===== config.mk =====
export PLATFORM = ihp-sg13g2
export DESIGN_NAME = miriscv_int_ctrl
export DESIGN_NICKNAME = d
export VERILOG_FILES = /design/src/rtl/miriscv_int_ctrl.sv
export SDC_FILE = /design/constraint.sdc
export NUM_CORES = 1
export LEC_CHECK = 0
export BUFFER_PORTS_ARGS = -buffer_cell sg13g2_buf_2
export CORE_ASPECT_RATIO = 1.1
export CORE_UTILIZATION = 31
export CTS_CLUSTER_SIZE = 8
export DETAILED_ROUTE_END_ITERATION = 7
export GPL_TIMING_DRIVEN = 0
export MAX_ROUTING_LAYER = Metal4
export RECOVER_POWER = 50
export SLEW_MARGIN = 20
export SYNTH_ARGS = -nofsm -noshare
export SYNTH_HDL_FRONTEND = slang
export SYNTH_SLANG_ARGS = --single-unit

===== constraint.sdc =====
create_clock -name clk -period 1.44 [get_ports clk]
set_input_delay 0.144 -clock clk [delete_from_list [all_inputs] [get_ports clk]]
set_output_delay 0.144 -clock clk [all_outputs]
set_load 0.05 [all_outputs]

===== src/rtl/miriscv_int_ctrl.sv =====
// Round-robin interrupt controller feeding the machine CSR file.
// Takes one masked request, holds off until mret, then acknowledges the device.
module miriscv_int_ctrl #(
    parameter int unsigned NUM_IRQ = 32,
    parameter int unsigned CNT_W   = 5
) (
    input  logic        clk,
    input  logic        reset,
    input  logic [31:0] mie_i,
    input  logic [31:0] int_req_i,
    input  logic        int_fin_i,
    output logic        int_o,
    output logic [31:0] mcause_o,
    output logic [31:0] int_rst_o
);

    typedef enum logic [1:0] {
        SCAN,
        TAKE,
        WAIT,
        ACK
    } state_e;

    localparam logic [CNT_W-1:0] LAST = CNT_W'(NUM_IRQ - 1);

    state_e           state_q;
    logic [CNT_W-1:0] cnt_q;
    logic [CNT_W-1:0] cur_q;
    logic [CNT_W-1:0] cnt_d;
    logic [CNT_W-1:0] cur_d;
    logic             hit;

    assign hit = int_req_i[5'(cnt_q)] & mie_i[5'(cnt_q)];

    // Wrapping at NUM_IRQ keeps the scan off lines that do not exist.
    always_comb begin
        cnt_d = (cnt_q == LAST) ? '0 : cnt_q + CNT_W'(1);
        cur_d = (cur_q == LAST) ? '0 : cur_q + CNT_W'(1);
    end

    always_ff @(posedge clk or negedge reset) begin
        if (!reset) begin
            state_q   <= SCAN;
            cnt_q     <= '0;
            cur_q     <= '0;
            int_o     <= 1'b0;
            mcause_o  <= '0;
            int_rst_o <= '0;
        end else begin
            case (state_q)
                SCAN: begin
                    if (hit) begin
                        cur_q    <= cnt_q;
                        state_q  <= TAKE;
                        int_o    <= 1'b1;
                        mcause_o <= {1'b1, 26'b0, 5'(cnt_q)};
                    end else begin
                        cnt_q <= cnt_d;
                    end
                end
                TAKE: begin
                    int_o   <= 1'b0;
                    state_q <= WAIT;
                end
                WAIT: begin
                    if (int_fin_i) begin
                        int_rst_o <= 32'h1 << cur_q;
                        state_q   <= ACK;
                    end
                end
                ACK: begin
                    // Resume just past the serviced line so it is scanned last.
                    int_rst_o <= '0;
                    cnt_q     <= cur_d;
                    state_q   <= SCAN;
                end
                default: state_q <= SCAN;
            endcase
        end
    end

endmodule


# == Yosys cells after proc, flatten, opt, wreduce, memory -nomap -nowiden ==
# Cells that the tools add are included.
# word_totals
output_inout_bits,65
ramBits,0
in_bits,67
latch_bits,0
rom_bits,0
ff_bits,51
elab_cells,43
mem_count,0
# op_classes
shifts,1
n_addsub,2
mux,15
reduce_logical,9
bitwise,1
magnitude_cmp,1
n_mul,0
n_div,0
n_eq_ne,8
# op_table
cell,count
$pmux 32 s2,1
$mux 32,1
$shl 1x5->32 const A,1
$mux 5,3
$add 5x1->5 const B,2
$bmux 1 s5,2
$eq 5x5->1 const B,2
$pmux 5 s2,1
$reduce_and 2->1,5
$pmux 2 s4,1
$lt 5x6->1 const B,1
$ne 2x2->1 const B,3
$reduce_bool 2->1,3
$eq 2x2->1 const B,2
$mux 2,2
$mux 1,3
$eq 2x1->1 const B,1
$logic_not 2->1,1
$pmux 1 s2,1
$and 1x1->1,1

# == Longest topological paths before layout ==
# Gate-level depths: netlist (run 1).
# logic_depth
word_depth,5
depth_mapped,8

# == Least setup slack after synthesis (run 1) ==
# No wires, ideal clock.
# synth_path
path_kind,register -> register
startpoint,reg cnt_q[0]
endpoint,reg cnt_q[3]
t_arrival_ns,1.203
setup_ns,0.128
period_less_slack_ns,1.331
path_slack_ns,0.109
path_stages_with_launch,9
required_time_ns,1.312
n_path_buf,1
cell_sequence,dfrbpq_1 -> buf_8 -> nand3_1 -> nand4_1 -> and4_1 -> a221oi_1 -> nand4_1 -> xor2_1 -> o21ai_1
# synth_between
elab_chain_cells,5
elab_cells_between_ends,12
cone_classes,1 x add/sub; 2 x eq/ne; 7 x mux; 1 x bitwise; 1 x reduce/logical
# synth_rtl
item,line_no,text
"start, declared",27,logic [CNT_W-1:0] cnt_q;
"start signal, assigned",58,cnt_q <= cnt_d;
"start signal, assigned",74,cnt_q <= cur_d;
$bmux 1 s5,33,assign hit = int_req_i[5'(cnt_q)] & mie_i[5'(cnt_q)];
$mux 1 (not written as such),33,
$and 1x1->1,33,
$ne 2x2->1 (no source line),n/a,
$reduce_and 2->1 (no source line),n/a,
# Several ways; a longest one is shown, not always the timed one. The select of a mux whose other input is x is not followed.
# A chain may end at the register's enable or synchronous reset.

# == Worst setup path after layout (run 1) ==
# layout_path
startpoint,reg cnt_q[0]
endpoint,reg cur_q[3]
# layout_between
elab_chain_cells,4
elab_cells_between_ends,6
cone_classes,4 x mux; 1 x bitwise; 1 x reduce/logical
# layout_rtl
item,line_no,text
$bmux 1 s5,33,
$mux 1 (not written as such),33,
$and 1x1->1 (*),33,
$reduce_and 2->1 (no source line) (*),n/a,
"end signal, assigned",53,cur_q <= cnt_q;
"end, declared",28,logic [CNT_W-1:0] cur_q;
# Every way passes the cells marked *; elsewhere a longest branch is shown, timed or not. The select of a mux whose other input is x is not followed.

==> results_dict.tcl, run 1 <==
set metrics [dict create \
    outcome "complete, but fails checks" \
    violations "setup timing" \
    tightestPinTransition_ns 0.244 \
    cts.clk_slew.worst_paths_ns 0.05 \
    root_buffer "buf_4" \
    cp_data_arrival_time_ns 1.57 \
    hold_viol_final 0 \
    coreArea_sq_um 14400 \
    initial_core_util 0.318 \
    overflow 0 \
    synth_top_area_cell "dfrbpq_1" \
    cp_data_required_time_ns 1.56 \
    die_x_um 151 \
    setup_viol 4 \
    cts_tree "built" \
    nWellTaps 0 \
    pwr-share-comb 0.489 \
    finalCritPeriodShare 1.01 \
    cp_slowest_stage_delay_ns 0.23 \
    synth_cells 299 \
    die_h_um 163 \
    timing.final.ws_setup_ns -0.00833 \
    final_max_slew_viol_count 0 \
    wl_per_cell_um 26.2 \
    synth.most_common_cell "nand2_1" \
    fmax_ghz 0.690 \
    maxCapViolations 0 \
    total_power_mw 5.61 \
    clk_latency_ns 0.24 \
    synth_commonest_cells "nand2_1, dfrbpq_1, o21ai_1" \
    grt_antenna_before_repair 0 \
    period_minus_slack_ns 1.45 \
    fillCellCount 869 \
    synth-seq-area-share 0.491 \
    fin_skew_ns 0.00500 \
    instances_no_fill 484 \
    synth_area_sq_um 4590 \
    htreeDepth 3 \
    slew_headroom 0.903 \
    ios 132 \
    leakagePower_nw 540 \
    seqPwrFrac 0.420 \
    drv_fanout 0 \
    dp_cells 449 \
    dp.final_hpwl_mm 10.2 \
    p_int_mw 3.61 \
    yosysTopAreaCellShare 0.491 \
    p_per_area_nw_per_um2 875 \
    row_count 33 \
    avgViaCountPerCell 5.43 \
    dp_slack_ns -0.288 \
    num_vias 2629 \
    ys_seq_elements 46 \
    drt_pre_antenna_iters 4 \
    switching_power_mw 2.00 \
    nets 551 \
    clockPowerShare 0.090 \
    crit_path_end_kind "flip-flop" \
    rsz0062_at_grt "yes" \
    cts.sinks 46 \
    drive_above_1_share 0.269 \
    syn_avg_cell_area_sq_um 15.3 \
    ant_nets 0 \
    worst_hold_slack_ns 0.123 \
    switching_share 0.357 \
    yosys_warnings 1 \
    cts_max_path_buffers 2 \
    cts_inserted_buffers 9 \
    port_buffers 105 \
    synthDistinctLibCells 32 \
    area_delta_synth_final_pct 39.7 \
    cp-start-kind "flip-flop" \
    wirelength_mm 12.7 \
    drt_iter0_drc 92 \
    grt_pass1_wl_mm 19.1 \
    synthFlopType "dfrbpq_1" \
    grt_pass1_vias 2876 \
    grt_max_degree 9 \
    die-area_sq_um 24600 \
    diodes 0 \
    cp_slowest_cell "dfrbpq_2" \
    vdd_drop_max_mv 10.6 \
    place_congestion 0.761 \
    drcViolationCount 0 \
    ys_top_cells_by_area "dfrbpq_1, nand2_1, o21ai_1" \
    worstPathCellList "buf_8 -> nand3_1 -> a221oi_1 -> or2_1 -> a221oi_1 -> buf_2 -> buf_2 -> a21oi_2 -> mux2_1" \
    holdCritPathClass "primary input to flip-flop" \
    critical_path_class "flip-flop to flip-flop" \
    grt_usage 0.0968 \
    holdBufCountCts 0 \
    crit_fanout 7 \
]
## per-stage QoR
step           cell area [sq um]  TNS (ns)  utilization
6_report                    6410   -0.0173        0.444
5_1_grt                     6410    -0.654        0.444
2_1_floorplan               4770         0            -
3_5_place_dp                5870     -2.60        0.407
3_3_place_gp                5720    -0.261        0.397
4_1_cts                     6270  -0.00176        0.435
## sequential cells by signal (all words and copies together) (netlist names)
signal	cells
int_o	1
cur_q	4
cnt_q	5
state_q	2
mcause_o	2
int_rst_o	32
## cell families after synthesis
family / after synthesis / synth area share
compound gates: 58 / 0.124
xor+xnor: 5 / 0.0158
buf+inv: 43 / 0.0739
flops: 46 / 0.491
simple gates: 140 / 0.266
mux: 6 / 0.0281
other cells: 1 / 0.00158
## routing by layer
layer	routed length (um)	global-route usage
Metal2	5850	0.152
Metal4	96	0
Metal5	0	-
Metal3	6760	0.130
## final cells by class
type | count | area (sq um) | area share
Clock buffer | 9 | 131 | 0.0204
Clock inverter | 2 | 10.9 | 0.00170
Buffer | 37 | 325 | 0.0507
Tie cell | 26 | 189 | 0.0294
Timing Repair Buffer | 149 | 1430 | 0.222
Multi-Input combinational cell | 209 | 2020 | 0.316
Sequential cell | 46 | 2260 | 0.352
Inverter | 6 | 45.4 | 0.00708
## path summary, 6_finish.rpt
path                                           start  depth (start not counted)  slack [ns]                   endpoint
setup / recovery                cnt_q[0]$_DFFE_PN0P_                          9      -0.008       cur_q[3]$_DFFE_PN0P_
hold reg to reg            int_rst_o[27]$_DFFE_PN0P_                          2        0.28  int_rst_o[27]$_DFFE_PN0P_
setup reg to reg                cnt_q[0]$_DFFE_PN0P_                          9      -0.008       cur_q[3]$_DFFE_PN0P_
hold / removal                             int_fin_i                          3        0.12     state_q[0]$_DFFE_PN0P_
max in group asynchronous                      reset                          3        0.82  int_rst_o[12]$_DFFE_PN0P_
min in group asynchronous                      reset                          2        0.25   int_rst_o[2]$_DFFE_PN0P_
## power by group through the flow
stage,Sequential (mW),Combinational [mW],Clock [mW]
finish,2.36,2.75,0.506
global route,2.39,2.99,0.568
CTS,2.35,2.58,0.517
detailed placement,2.37,2.25,0
global placement,2.38,2.13,0
floorplan,2.68,1.24,0
## cells in the final DEF, fill, tap and decap left out, types with 5 or more instances in the layout
master / Yosys / final
a221oi_1: 5 / 5
nor2_1: 14 / 14
a21oi_1: 7 / 6
mux2_1: 5 / 5
buf_4: 2 / 11
buf_1: 33 / 79
nand3b_1: 7 / 7
o21ai_1: 41 / 41
nand2b_1: 10 / 10
buf_8: 1 / 6
buf_2: 1 / 96
inv_1: 3 / 5
nand4_1: 10 / 10
or2_1: 11 / 11
and2_1: 6 / 5
tielo: 1 / 26
dfrbpq_1: 46 / 43
nand3_1: 18 / 18
nand2_1: 52 / 51
## repair_timing
item	in CTS	in global routing
setup buffers	14	11
setup endpoints to repair	13	23
pin swaps	11	21
hold endpoints to repair	0	0
gates resized for setup	22	11
## critical path: cells and delay by family, from the launching register on
family / cells / cell delay [ns]
AO/OA/AOI/OAI: 3 / 0.41
multiplexers: 1 / 0.20
flip-flops: 1 / 0.23
AND/OR/NAND/NOR: 2 / 0.23
buffers and inverters: 3 / 0.28
(Power assumes the default switching activity.)
==> run 2: changes to the inputs <==
- ABC_AREA: default -> 1
- CORE_ASPECT_RATIO: 1.1 -> 0.5
==> run 2 against run 1 <==
Clock power increased by 54%. Routed wire length increased by 4.2%. Count of clock-buffer cells in the layout did not move. Global-route usage decreased by 0.46 points. Critical path type unchanged. Largest cell class unchanged. Non-clock buffer count fell by 12. Critical path depth up 6. The run now ends clean. Cell count is 14% higher. Setup slack improved by 0.081 ns. Sequential cell count did not move.
==> results_dict.tcl, run 2 <==
set metrics [dict create \
    placed_area_sq_um 6270 \
    drt_pre_antenna_iters 4 \
    leakagePower_nw 582 \
    r2r-start "cnt_q[0]$_DFFE_PN0P_" \
    drt_iter0_drc 114 \
    synth_area_sq_um 4980 \
    crit_top_cell "nand3_1" \
    yosys_warnings 1 \
    hold_path.startpoint "int_fin_i" \
    cp_data_required_time_ns 1.49 \
    top_register "int_rst_o" \
    hold_viol_final 0 \
    reg2reg_slack_ns 0.07 \
    dp_slack_ns -0.330 \
    die_h_um 125 \
    timing.rr.end "cur_q[2]$_DFFE_PN0P_" \
    final_cell_mix "nand2_1, buf_1, buf_2" \
    fin_skew_ns 0.00257 \
    seq_area_sq_um 2260 \
    top_regs "int_rst_o x32, cnt_q x5, cur_q x4" \
    drive_above_1_share 0.215 \
    worst-r2r-cell-count 15 \
    cp-start-kind "flip-flop" \
    holdCritPathClass "primary input to flip-flop" \
    synth_cells 378 \
    port_buffers 105 \
    synthDistinctLibCells 24 \
    htreeDepth 3 \
    cts_inserted_buffers 9 \
    nWellTaps 0 \
    ios 132 \
    cp_slowest_cell "dfrbpq_2" \
    nets 617 \
    die_x_um 214 \
    outcome "finished clean" \
    ant_nets 0 \
    tns_ns 0 \
    grt_pass1_vias 3036 \
    design_area_sq_um 6670 \
    place_congestion 0.748 \
    dp.final_hpwl_mm 11.0 \
    num_vias 2815 \
    slew_headroom 0.901 \
    grt_max_degree 9 \
    row_count 23 \
    fillCellCount 1013 \
    grt_antenna_before_repair 0 \
    finalCritPeriodShare 0.950 \
    grt_pass1_wl_mm 20.3 \
    synth_top_area_cell "dfrbpq_1" \
    initial_core_util 0.321 \
    hold_end "state_q[0]$_DFFE_PN0P_" \
    min_path_cells 3 \
    ys_top_cells_by_area "dfrbpq_1, nand2_1, o21ai_1" \
    root_buffer "buf_8" \
    final_max_slew_viol_count 0 \
    cts.sinks 46 \
    largest_reg_flops 32 \
    ys_seq_elements 46 \
    wirelength_mm 13.2 \
    period_minus_slack_ns 1.37 \
    coreArea_sq_um 15500 \
    tightestPinTransition_ns 0.247 \
    synthFlopType "dfrbpq_1" \
    yosysTopAreaCellShare 0.453 \
    avgViaCountPerCell 5.12 \
    synth_commonest_cells "nand2_1, inv_1, o21ai_1" \
    vdd_drop_max_mv 12.2 \
    die-area_sq_um 26700 \
    fmax_ghz 0.731 \
    syn_avg_cell_area_sq_um 13.2 \
    cts_tree "built" \
    timing.final.ws_setup_ns 0.0722 \
    wl_per_cell_um 24.1 \
    maxCapViolations 0 \
    multiInputGateArea_sq_um 2020 \
    worst_hold_slack_ns 0.253 \
    critical_path_class "flip-flop to flip-flop" \
    worstPathCellList "buf_16 -> buf_16 -> buf_16 -> inv_16 -> nand3_1 -> nand3_1 -> nand3_1 -> nand2_1 -> nand2_1 -> nand3_1 -> nand3_1 -> buf_4 -> buf_8 -> buf_16 -> o21ai_1" \
    p_per_area_nw_per_um2 802 \
    crit_fanout 8 \
    setup_viol 0 \
    cts.clk_slew.worst_paths_ns 0.03 \
    overflow 0 \
    instances_no_fill 550 \
    cp_slowest_stage_delay_ns 0.20 \
    drcViolationCount 0 \
    grt_usage 0.0922 \
    synth.most_common_cell "nand2_1" \
    rsz0062_at_grt "yes" \
    cp_data_arrival_time_ns 1.41 \
    diodes 0 \
    crit_path_end_kind "flip-flop" \
    drv_fanout 0 \
    dp_cells 530 \
    cts_max_path_buffers 2 \
    area_delta_synth_final_pct 33.9 \
    mostFrequentLayoutCell "nand2_1" \
    clk_latency_ns 0.17 \
    synth-seq-area-share 0.453 \
]
[run 2: cell types whose count changed after synthesis, moves of 9 or more]
cell,before,now
nand3_1,18,40
inv_1,3,51
o21ai_1,41,50
or2_1,11,0
nand4_1,10,0
nand2_1,52,96
[run 2: worst max-delay path, delay by kind of cell (launching register included)]
kind	cells	cell delay, ns
compound gates	1	0.07
buf+inv	7	0.51
flops	1	0.20
simple gates	7	0.44
[run 2: worst max-delay path by stage]
stage               slack [ns]              endpoint                  from
finish                    0.07  cur_q[2]$_DFFE_PN0P_  cnt_q[0]$_DFFE_PN0P_
detailed placement       -0.33  cur_q[2]$_DFFE_PN0P_  cnt_q[0]$_DFFE_PN0P_
global route             -0.03  cur_q[3]$_DFFE_PN0P_  cnt_q[0]$_DFFE_PN0P_
global placement          0.03  cur_q[2]$_DFFE_PN0P_  cnt_q[2]$_DFFE_PN0P_
floorplan                 0.18  cnt_q[4]$_DFFE_PN0P_  cur_q[0]$_DFFE_PN0P_
CTS                      0.005  cur_q[2]$_DFFE_PN0P_  cnt_q[2]$_DFFE_PN0P_
[run 2: cell families (layout without fill, tap and decap cells)]
| group | count (synthesis) | in the layout | synth area share |
|---|---|---|---|
| XOR/XNOR | 2 | 2 | 0.00583 |
| AO/OA/AOI/OAI | 57 | 57 | 0.104 |
| buffers and inverters | 93 | 240 | 0.144 |
| AND/OR/NAND/NOR | 179 | 179 | 0.292 |
| flip-flops | 46 | 46 | 0.453 |
| other | 1 | 26 | 0.00146 |
[run 2: cell type report]
class,instances,share of cell area
Timing Repair Buffer,136,0.186
Buffer,38,0.0593
Clock inverter,2,0.00163
Sequential cell,46,0.339
Multi-Input combinational cell,238,0.302
Inverter,55,0.0514
Clock buffer,9,0.0318
Tie cell,26,0.0283
[run 2: repair_timing]
action	4_1_cts	5_1_grt
resized for setup	11	19
endpoints found under the setup margin	12	12
pin swaps	0	9
setup buffers	2	7
hold buffers	0	0
[run 2: layer usage]
layer	share of wire	wire length (um)	track usage
Metal2	0.50	6640	0.153
Metal3	0.49	6480	0.117
Metal4	0.0085	112	0
Metal5	0	0	-
[run 2: report_power, final]
part / internal, mW / switching [mW]
combinational: 0.892 / 1.48
clock: 0.463 / 0.314
sequential: 2.09 / 0.106
total: 3.44 / 1.90
[run 2: stage by stage]
| stage | util | total power, mW |
|---|---|---|
| 6_report | 0.430 | 5.35 |
| 2_1_floorplan | - | 3.68 |
| 4_1_cts | 0.422 | 5.20 |
| 3_5_place_dp | 0.404 | 4.34 |
| 3_3_place_gp | 0.394 | 4.23 |
| 5_1_grt | 0.430 | 5.68 |
==> run 3: changes to the inputs <==
- ABC_AREA: 1 -> 0
==> run 3 against run 2 <==
Sequential cell count stayed put. Final area is 4.7% lower. Cell count is 12% lower. Routed wire length is 4.4% lower. First-iteration DRC count is 11% higher. Clock power hardly changed. Register-to-register slack worse by 0.07 ns. Non-clock buffer count is 10 higher. Critical path depth is 4 lower. Sequential share of layout area is 1.7 points higher. Global-route usage is 0.38 points higher. Highest routed layer unchanged. Largest power group unchanged. Hold slack worse by 0.055 ns.
==> results_dict.tcl, run 3 (synthesis gave the netlist of run 1 again) <==
set metrics [dict create \
    outcome "finished clean" \
    timing.final.ws_setup_ns 0.000895 \
    grt_pass1_vias 2829 \
    cts_inserted_buffers 9 \
    drt_pre_antenna_iters 4 \
    clockPowerShare 0.137 \
    holdCritPathClass "primary input to flip-flop" \
    area_delta_synth_final_pct 38.6 \
    total_power_mw 5.71 \
    drcViolationCount 0 \
    slew_headroom 0.888 \
    top_register "int_rst_o" \
    grt_pass1_wl_mm 19.1 \
    port_buffers 105 \
    switching_share 0.351 \
    coreArea_sq_um 14300 \
    htreeDepth 3 \
    num_vias 2567 \
    finalCritPeriodShare 0.999 \
    hold_viol_final 0 \
    grt_antenna_before_repair 0 \
    setup_viol 0 \
    rsz0062_at_grt "yes" \
    ant_nets 0 \
    drive_above_1_share 0.218 \
    worst_hold_slack_ns 0.197 \
    cts_max_path_buffers 2 \
    largest_reg_flops 32 \
    die-area_sq_um 25100 \
    row_count 22 \
    cp_data_required_time_ns 1.49 \
    instances_no_fill 482 \
    dp_cells 449 \
    diodes 0 \
    holdBufCountCts 0 \
    final_cell_mix "buf_1, buf_2, nand2_1" \
    crit_path_end_kind "flip-flop" \
    wirelength_mm 12.6 \
    nWellTaps 0 \
    maxCapViolations 0 \
    p_per_area_nw_per_um2 899 \
    cts.sinks 46 \
    ios 132 \
    grt_usage 0.0960 \
    drt_iter0_drc 126 \
    final_max_slew_viol_count 0 \
    tightestPinTransition_ns 0.282 \
    period_minus_slack_ns 1.44 \
    leakagePower_nw 525 \
    cts.clk_slew.worst_paths_ns 0.03 \
    fin_skew_ns 0.00235 \
    nets 549 \
    avgViaCountPerCell 5.33 \
    switching_power_mw 2.00 \
    cts_tree "built" \
    p_int_mw 3.71 \
    grt_max_degree 9 \
    initial_core_util 0.322 \
    overflow 0 \
    vdd_drop_max_mv 24.5 \
    fmax_ghz 0.695 \
    pwr-share-comb 0.452 \
    wl_per_cell_um 26.2 \
    die_x_um 207 \
    top_regs "int_rst_o x32, cnt_q x5, cur_q x4" \
    critical_path_class "flip-flop to flip-flop" \
    dp_slack_ns -0.338 \
    seqPwrFrac 0.411 \
    cp-start-kind "flip-flop" \
    crit_fanout 8 \
    place_congestion 0.764 \
    tns_ns 0 \
    die_h_um 121 \
    drv_fanout 0 \
    mostFrequentLayoutCell "buf_1" \
    root_buffer "buf_8" \
    dp.final_hpwl_mm 10.3 \
    clk_latency_ns 0.17 \
    cp_data_arrival_time_ns 1.48 \
]
==> run 3: cell types whose count changed in the layout (fill, tap and decap cells not counted), sizes merged, moves of 6 or more <==
cell	change
or2	+11
nor3	-7
nor4	-6
nand3	-22
and2	+6
inv	-49
nand2	-47
buf	+10
nand3b	+6
o21ai	-9
nand4	+10
nand2b	+6
==> run 3: worst max-delay path: stages (launching register included) <==
cell and delay (ns):
dfrbpq_2 0.20, buf_8 0.09, buf_16 0.07, or2_1 0.11
a221oi_1 0.13, nor4_2 0.07, a22oi_1 0.15, buf_2 0.13
buf_1 0.07, nand3_1 0.10, xnor2_1 0.12, o21ai_1 0.08
==> run 3: routing by layer <==
layer   wire, um  track usage  up-vias
Metal5         0            -        -
Metal4        56            0        0
Metal3      6600        0.125       18
Metal2      5990        0.153     1167
Metal1         -            -     1382
==> run 3: power by group through the flow <==
stage	clock network, mW	logic, mW	registers, mW
final	0.780	2.58	2.35
after global routing	0.845	2.83	2.39
after CTS	0.798	2.48	2.36
after detailed placement	0	2.27	2.37
after global placement	0	2.15	2.38
after floorplan	0	1.24	2.68
==> run 3: final timing paths <==
kind | startpoint | endpoint | slack (ns) | depth (start not counted)
worst max register to register | cnt_q[1]$_DFFE_PN0P_ | cnt_q[1]$_DFFE_PN0P_ | 0.0009 | 11
min in group asynchronous | reset | int_rst_o[19]$_DFFE_PN0P_ | 0.26 | 2
max in group asynchronous | reset | int_rst_o[28]$_DFFE_PN0P_ | 0.48 | 5
worst min-delay path | int_fin_i | state_q[0]$_DFFE_PN0P_ | 0.20 | 3
worst max-delay path | cnt_q[1]$_DFFE_PN0P_ | cnt_q[1]$_DFFE_PN0P_ | 0.0009 | 11
worst min register to register | int_rst_o[10]$_DFFE_PN0P_ | int_rst_o[10]$_DFFE_PN0P_ | 0.28 | 2
==> run 3: through the flow <==
stage	instance area, sq um	utilization
floorplan	4770	-
global placement	5720	0.402
detailed placement	5870	0.412
CTS	6270	0.440
global route	6360	0.446
finish	6360	0.446
==> run 3: final cells by class <==
class / count / area, sq um
multi-input combinational: 209 / 2020
sequential: 46 / 2260
buffer: 37 / 310
fill: 903 / 7890
clock buffer: 9 / 212
inverter: 6 / 41.7
tie: 26 / 189
timing repair buffer: 147 / 1320
clock inverter: 2 / 10.9
==> run 3: what timing repair did <==
action,CTS,global route
gates cloned,0,0
pin swaps,12,11
setup buffers,11,11
endpoints found under the setup margin,13,30
resized for setup,18,9
